File: config.mk
export PLATFORM = asap7
export DESIGN_NAME = debounce_switch_io
export DESIGN_NICKNAME = d
export VERILOG_FILES = /design/src/rtl/debounce_switch_io.sv
export SDC_FILE = /design/constraint.sdc
export NUM_CORES = 1
export LEC_CHECK = 0
export BUFFER_PORTS_ARGS = -buffer_cell BUFx2_ASAP7_75t_R
export CELL_PAD_IN_SITES_DETAIL_PLACEMENT = 0
export CELL_PAD_IN_SITES_GLOBAL_PLACEMENT = 1
export CORE_ASPECT_RATIO = 1.4
export CORE_UTILIZATION = 52
export CORNER = BC
export DETAILED_ROUTE_END_ITERATION = 8
export PLACE_DENSITY = 0.9
export SYNTH_ARGS = -nofsm -noshare
export SYNTH_HDL_FRONTEND = slang
export SYNTH_SLANG_ARGS = --single-unit
File: constraint.sdc
# times in ps, capacitances in fF
create_clock -name clk -period 270 [get_ports clk]
set_input_delay 13.5 -clock clk [delete_from_list [all_inputs] [get_ports clk]]
set_output_delay 13.5 -clock clk [all_outputs]
set_load 0.5 [all_outputs]
File: src/rtl/debounce_switch_io.sv
// debounce_switch_io: synchronises a raw bouncing switch/key to clk and qualifies it into a clean level plus rise/fall strobes
//   clk          : system clock, all state updates on posedge
//   rst_n        : synchronous reset, active-low
//   switch_raw   : raw asynchronous switch/key pin
//   switch_clean : debounced level, 1 = pressed/on (registered)
//   rise / fall  : one-cycle strobes on switch_clean 0->1 / 1->0 (registered)
module debounce_switch_io #(
   parameter int STABLE_CYCLES = 1000000,
   parameter int CNT_W         = 20,
   parameter bit ACTIVE_LOW    = 1'b1
) (
   input  logic clk,
   input  logic rst_n,
   input  logic switch_raw,
   output logic switch_clean,
   output logic rise,
   output logic fall
);
   typedef enum logic [1:0] {IDLE_LOW, WAIT_HIGH, IDLE_HIGH, WAIT_LOW} state_t;
   localparam logic IDLE_LVL = ACTIVE_LOW;
   localparam logic [CNT_W-1:0] C_STABLE = CNT_W'(STABLE_CYCLES);
   logic r_sync1, r_sync2;
   state_t r_state;
   logic [CNT_W-1:0] r_cnt;
   logic w_s;
   // normalised sample: 1 = pressed regardless of pin polarity
   assign w_s = r_sync2 ^ IDLE_LVL;
   always_ff @(posedge clk) begin
      if (!rst_n) begin
         r_sync1      <= IDLE_LVL;
         r_sync2      <= IDLE_LVL;
         r_state      <= IDLE_LOW;
         r_cnt        <= '0;
         switch_clean <= 1'b0;
         rise         <= 1'b0;
         fall         <= 1'b0;
      end else begin
         r_sync1 <= switch_raw;
         r_sync2 <= r_sync1;
         rise    <= 1'b0;
         fall    <= 1'b0;
         case (r_state)
            IDLE_LOW: begin
               r_state <= w_s ? WAIT_HIGH : IDLE_LOW;
               r_cnt   <= w_s ? CNT_W'(1) : '0;
            end
            WAIT_HIGH: begin
               // any reversion aborts qualification without touching outputs
               if (!w_s) begin
                  r_state <= IDLE_LOW;
                  r_cnt   <= '0;
               end else if (r_cnt == C_STABLE) begin
                  r_state      <= IDLE_HIGH;
                  switch_clean <= 1'b1;
                  rise         <= 1'b1;
                  r_cnt        <= '0;
               end else begin
                  r_cnt <= r_cnt + 1'b1;
               end
            end
            IDLE_HIGH: begin
               r_state <= !w_s ? WAIT_LOW : IDLE_HIGH;
               r_cnt   <= !w_s ? CNT_W'(1) : '0;
            end
            WAIT_LOW: begin
               if (w_s) begin
                  r_state <= IDLE_HIGH;
                  r_cnt   <= '0;
               end else if (r_cnt == C_STABLE) begin
                  r_state      <= IDLE_LOW;
                  switch_clean <= 1'b0;
                  fall         <= 1'b1;
                  r_cnt        <= '0;
               end else begin
                  r_cnt <= r_cnt + 1'b1;
               end
            end
         endcase
      end
   end
endmodule
---- Yosys cells after proc, flatten, opt, wreduce, memory -nomap -nowiden ----
Cells that the tools add are included.
word-level totals
  flip-flop bits (word level) ............. 27
  latch bits .............................. 0
  RAM bits ................................ 0
  ROM bits ................................ 0
  input port bits ......................... 3
  output and inout bits ................... 3
  logic and storage cells ................. 45
  memories ................................ 0
cells by class
  add/sub/neg operators ................... 1
  multiply operators ...................... 0
  divide/modulo/power cells ............... 0
  order comparisons ....................... 0
  eq/ne operators ......................... 10
  shift operators ......................... 0
  muxes and demuxes ....................... 19
  bitwise gates (word level) .............. 2
  reductions and logical operators ........ 6
operators by type and width
  kind                     number
  $pmux W20 S4             1
  $mux W20                 3
  $add A20 B1 Y20 const B  1
  $eq A20 B20 Y1 const B   1
  $mux W1                  9
  $mux W2                  4
  $ne A2 B2 Y1 const B     4
  $pmux W2 S4              1
  $ne A3 B3 Y1 const B     2
  $reduce_and A5 Y1        1
  $eq A2 B2 Y1 const B     2
  $reduce_and A3 Y1        1
  $reduce_or A3 Y1         1
  $eq A2 B1 Y1 const B     1
  $logic_not A2 Y1         1
  $not A1 Y1               2
  $pmux W1 S2              1
  $reduce_and A2 Y1        1
  $reduce_bool A2 Y1       1

---- Depth between registers and ports, before layout ----
Gate-level depths: netlist of run 1.
  depth in word-level cells ............... 4
  depth in mapped cells ................... 7
  depth with buffers taken out ............ 4

---- Worst setup path after synthesis of run 1 ----
No wires, ideal clock.
  path kind ............................... register -> register
  start point ............................. reg r_cnt[1]
  end point ............................... reg r_cnt[16]
  library setup time ...................... 15.4 ps
  arrival time ............................ 176.0 ps
  data required time ...................... 254.6 ps
  setup slack ............................. 78.6 ps
  cell stages (with the launch flop) ...... 7
  buffers on the path ..................... 2
  cells stage by stage .................... DFFHQNx1 OR5x1 BUFx6f OR3x1 BUFx6f OAI21x1 AND4x2
between the ends
  word-level cells in the longest chain between the ends .. 4
  elaborated cells between the ends (all ways) .. 6
  those cells by class .................... 1 x add/sub; 1 x eq/ne; 4 x mux
ends and longest elaborated chain
  what                                               line    source
  start, declared                                    24      logic [CNT_W-1:0] r_cnt;
  start signal, assigned                             45      r_cnt <= w_s ? CNT_W'(1) : '0;
  start signal, assigned                             58      r_cnt <= r_cnt + 1'b1;
  start signal, assigned                             63      r_cnt <= !w_s ? CNT_W'(1) : '0;
  $add A20 B1 Y20 or $eq A20 B20 Y1 (tied branches)  --
  $mux W20 *                                         52, 69
  $mux W20 (on tied branches)                        66, 49
  $pmux W20 S4 *                                     42      case (r_state)
Every way passes the cells marked *; elsewhere a longest branch is shown, timed or not.
A chain may end at the register's enable or synchronous reset.

---- Worst setup path in the final report of run 1 ----
  start point ............................. reg r_cnt[1]
  end point ............................... reg r_cnt[19]
The elaborated chain is that of the path after synthesis.

==> results of run 1 <==
[area by class of cell]
type	count	area [um^2]
fill	223	14.5
multi-input combinational	94	10.5
sequential	27	7.87
tap	52	1.52
timing repair buffer	11	0.889
inverter	12	0.525
clock buffer	4	0.292
[synth_stat cells]
library cell and instances:
DFFHQNx1 27, OR5x1 5, NOR3x1 3, AND4x2 4
AO31x2 2, AND4x1 10, OA21x2 1, XNOR2x2 3
XNOR2x1 1, OR2x2 8, AND3x1 9, NOR2x1 1
BUFx6f 3, AOI21x1 1, OR4x1 5, NAND2x1 11
OAI21x1 10, OA31x2 2, BUFx3 2, OR3x1 11
INVx1 12, AND5x1 4, XOR2x2 3, BUFx2 4
[final timing paths]
path	endpoint
setup / recovery	r_cnt[19]$_SDFF_PN0_
hold / removal	r_state[0]$_SDFFE_PN0P_
setup reg to reg	r_cnt[19]$_SDFF_PN0_
hold reg to reg	r_sync2$_SDFF_PN1_
[metrics by stage]
step	cell area [um^2]	utilization [%]	cells
6_report	21.5	59.8	200
5_1_grt	21.5	59.8	200
4_1_cts	21.5	59.8	200
3_5_place_dp	21.0	58.2	192
3_3_place_gp	21.0	58.2	192
2_1_floorplan	19.8	-	142
[logic make-up (layout without fill, tap and decap cells)]
group | Yosys count | in the layout | share of synthesized area, %
DFF | 27 | 27 | 39.9
and+or+nand+nor | 71 | 71 | 35.6
xor gates and xnor gates | 7 | 7 | 5.76
AOI/OAI and AO/OA | 16 | 16 | 11.6
buffers and inverters | 21 | 27 | 7.23
[critical path, cell delays in order (launching register included)]
cell and delay (ps):
DFFHQNx1 56, OR5x1 58, OR3x1 55, OAI21x1 18
AND4x2 27
[layer usage]
layer / share of wire, % / vias up / routed length (um)
M3: 56 / 40 / 174
M2: 38 / 695 / 117
M7: 0 / - / 0
M1: - / 522 / -
M4: 4.5 / 3 / 14
M5: 0.96 / 0 / 3
M6: 0 / 0 / 0
[report_power, final]
group          internal (uW)  switching, uW
clock network           20.0           43.8
registers                151          0.898
logic                   3.20           2.82
total                    174           47.5
[registers in the layout, indices dropped and copies added, names as in the netlist]
signal,cells
rise,1
switch_clean,1
fall,1
r_cnt,20
r_sync2,1
r_state,2
r_sync1,1
[what timing repair did]
action                    4_1_cts  5_1_grt
hold buffers                    4        0
resized for setup               0        0
hold endpoints to repair        6        0
==> results.cfg, run 1 <==
[outcome]
status = finished clean

[global_routing]
grt_use_m2_pct = 12.4
first_global_vias = 1233
grt_use_m4_pct = 1.46
grt_start_max_net_pins = 21
grt_pass1_wl_um = 524
use_m3_pct = 13.4
grtUsageTotal_pct = 5.96
gr-total-overflow = 0
globalRoute.busiestLayer = M3

[die]
die_x_um = 7.21
die_h_um = 9.29
std_cell_rows = 26
ioPinCount = 6
start_util_pct = 54.9
design.core.area_um2 = 36.0
die_area_um2 = 67.0

[setup_path]
worstPathRequired_ps = 298
r2r_slack_ps = 42
rr_worst_depth = 4
worst_setup_path_start_kind = flop
timing.rr.start = r_cnt[1]$_SDFF_PN0_
crit_start = r_cnt[1]$_SDFF_PN0_
path_max_fanout = 11
crit_type = flop to flop
arrival_ps = 255
endpoint_kind = flop

[place]
io_buffer_count = 5
post-dp-hpwl_um = 236
dp_slack_ps = 47.1
gp_congestion = 0.499

[yosys]
ys_seq_elements = 27
yosysWarnings = 1
syn_area_um2 = 19.8
yosysSeqAreaShare_pct = 39.9
yosysTopAreaCell = DFFHQNx1
synth_area_leaders = DFFHQNx1 40%, OAI21x1 5.9%, AND4x1 5.2%
synth.avg_cell_area_um2 = 0.139
netlist.area_leader.share_pct = 39.9
synth_cell_types = 24
synth_fp_nets = 145
netlist_instances = 142

[detailed_routing]
wl_um = 311
drc = 0
via_count = 1260
first_pass_iters = 2
wl_per_cell_um = 1.56
drt_iter0_markers = 50
ant_nets = 0
vias_per_cell = 6.30

[cells_and_area]
nets = 152
layout_commonest_cell = DFFHQNx1
antenna-diode-count = 0
area_growth_pct = 9.08
drive_above_1_share_pct = 25.7
layout_common_cells = 27 x DFFHQNx1, 13 x BUFx2, 12 x INVx1

[clock_network]
clockBufferDepth = 2
numClockSinks = 27
htreeDepth = 1
post-cts-setup-buffers = 0
clk_latency_ps = 37
root_buffer = BUFx2
cts_tree = done
path_clk_slew_ps = 32
cts_inserted_buffers = 3

[worst_hold_path]
hold_class = input port to flop
hp-start = rst_n
whs_path_depth = 3

[sta]
finalSetupTns_ps = 0
hold_violations = 0
layout_min_cycle_time_ps = 228
setup_slack_ps = 42.3
worst_pin_slew_ps = 108
slew-limit-headroom_pct = 66.3
rsz0062_at_grt = no
fin_crit_sh_pct = 84.3
finalClockSkew_ps = 3.61
max_freq_mhz = 4390
slew_viol_final = 0
setup_violations = 0
holdWs_ps = 3.46

[run]
max_cap_violations = 0

[power_and_ir_drop]
max-vdd-ir-drop_mv = 4.01
leakage_uw = 0.0122
total_power_uw = 221
p_per_area_nw_per_um2 = 10300
Power figures use the tool's default switching activity.
==> run 2: changes to the inputs <==
CORE_UTILIZATION = 49   (was 52)
PLACE_DENSITY = 0.86   (was 0.9)
clock period = 240 ps   (was 270 ps; I/O delays follow)
==> results.cfg, run 2 (synthesis gave the netlist of run 1 again) <==
[setup_path]
crit_type = flop to flop
arrival_ps = 236
path_max_fanout = 11
worst_setup_path_start_kind = flop
crit_slowest_cell = DFFHQNx1
slowest_delay_ps = 57
r2r_end = r_cnt[19]$_SDFF_PN0_
endpoint_kind = flop
worstPathRequired_ps = 270
rr_worst_depth = 4
r2r_slack_ps = 33
timing.rr.start = r_cnt[5]$_SDFF_PN0_
crit_path_cell_trace = OR5x1, OR3x1, OAI21x1, AND4x2

[power_and_ir_drop]
p_per_area_nw_per_um2 = 11500
leakage_uw = 0.0123
max-vdd-ir-drop_mv = 6.18

[cells_and_area]
layout_commonest_cell = DFFHQNx1
area_growth_pct = 9.96
drive_above_1_share_pct = 26.7
largestRegisters = r_cnt x20, r_state x2
largest_reg_flops = 20
layout_common_cells = 27 x DFFHQNx1, 13 x BUFx2, 12 x INVx1
nets = 154
largest_register = r_cnt
final_cell_area_um2 = 21.7
fillCellCount = 189
antenna-diode-count = 0

[sta]
slew-limit-headroom_pct = 78.6
slew_viol_final = 0
finalSetupTns_ps = 0
rsz0062_at_grt = no
fin_crit_sh_pct = 86.2
layout_min_cycle_time_ps = 207
holdWs_ps = 0.741
finalClockSkew_ps = 3.37
setup_violations = 0
hold_violations = 0
max_freq_mhz = 4830
worst_pin_slew_ps = 68.6

[outcome]
status = finished clean

[die]
die_h_um = 9.51
die_x_um = 7.37
std_cell_rows = 27
ioPinCount = 6
design.core.area_um2 = 38.6
start_util_pct = 51.2
die_area_um2 = 70.1

[detailed_routing]
via_count = 1267
drt_iter0_markers = 32
wl_per_cell_um = 1.52
first_pass_iters = 2
drc = 0
ant_nets = 0
wl_um = 310
vias_per_cell = 6.21

[run]
max_cap_violations = 0

[place]
post-dp-hpwl_um = 237
io_buffer_count = 5
gp_congestion = 0.485
postPlaceCellArea_um2 = 21.1

[global_routing]
grt_start_max_net_pins = 23
first_global_vias = 1248
grt_pass1_wl_um = 542
grtUsageTotal_pct = 6.09
gr-total-overflow = 0

[clock_network]
path_clk_slew_ps = 33
htreeDepth = 1
cts_inserted_buffers = 3
numClockSinks = 27
clk_latency_ps = 38
root_buffer = BUFx2
cts_tree = done
clockBufferDepth = 2

[worst_hold_path]
whs_path_depth = 3
holdPathEnd = r_state[0]$_SDFFE_PN0P_
hp-start = rst_n
hold_class = input port to flop
## run 2: cell count changes in the layout (fill, tap and decap cells not counted), sizes merged
cell / change
BUF: +2
## run 2: area by class of cell
cell class	instances	area [um^2]	area share (%)
timing repair buffer	13	1.01	4.63
clock buffer	4	0.292	1.34
sequential	27	7.87	36.2
inverter	12	0.525	2.42
tap	54	1.57	7.25
multi-input combinational	94	10.5	48.1
## run 2: through the flow
step           instances  util [%]  total power, uW  worst slack [ps]
2_1_floorplan        142         -              182              48.6
3_3_place_gp         196      54.8              182              37.7
3_5_place_dp         196      54.8              182              34.5
4_1_cts              204      56.3              250              33.5
5_1_grt              204      56.3              256              25.9
6_report             204      56.3              250              33.2
## run 2: timing repair
action                    4_1_cts  5_1_grt
hold endpoints to repair        8        0
resized for setup               0        0
setup buffers                   0        0
hold buffers                    4        0
## run 2: power by group
| group | total (uW) | switching, uW | internal, uW |
|---|---|---|---|
| registers | 170 | 0.995 | 169 |
| clock network | 73.3 | 50.8 | 22.5 |
| logic | 6.80 | 3.17 | 3.62 |
## run 2: critical path: cells and delay by family, from the launching register on
| family | cells | cell delay, ps |
|---|---|---|
| AND/OR/NAND/NOR | 3 | 123 |
| flip-flops | 1 | 57 |
| AO/OA/AOI/OAI | 1 | 18 |
## run 2: layer usage
layer / wire length, um / vias to the layer above / global-route usage (%)
M1: - / 526 / -
M2: 113 / 687 / 12.6
M3: 178 / 48 / 13.5
M4: 14 / 6 / 1.24
M5: 4 / 0 / 1.75
M6: 0 / 0 / 0
M7: 0 / - / 0
## run 2: worst max path at each step
| stage | startpoint | to | slack [ps] |
|---|---|---|---|
| after floorplan | r_cnt[1]$_SDFF_PN0_ | r_cnt[16]$_SDFF_PN0_ | 49 |
| after global placement | r_cnt[5]$_SDFF_PN0_ | r_cnt[19]$_SDFF_PN0_ | 38 |
| after detailed placement | r_cnt[5]$_SDFF_PN0_ | r_cnt[19]$_SDFF_PN0_ | 35 |
| after CTS | r_cnt[5]$_SDFF_PN0_ | r_cnt[19]$_SDFF_PN0_ | 34 |
| after global routing | r_cnt[5]$_SDFF_PN0_ | r_cnt[19]$_SDFF_PN0_ | 26 |
| final | r_cnt[5]$_SDFF_PN0_ | r_cnt[19]$_SDFF_PN0_ | 33 |
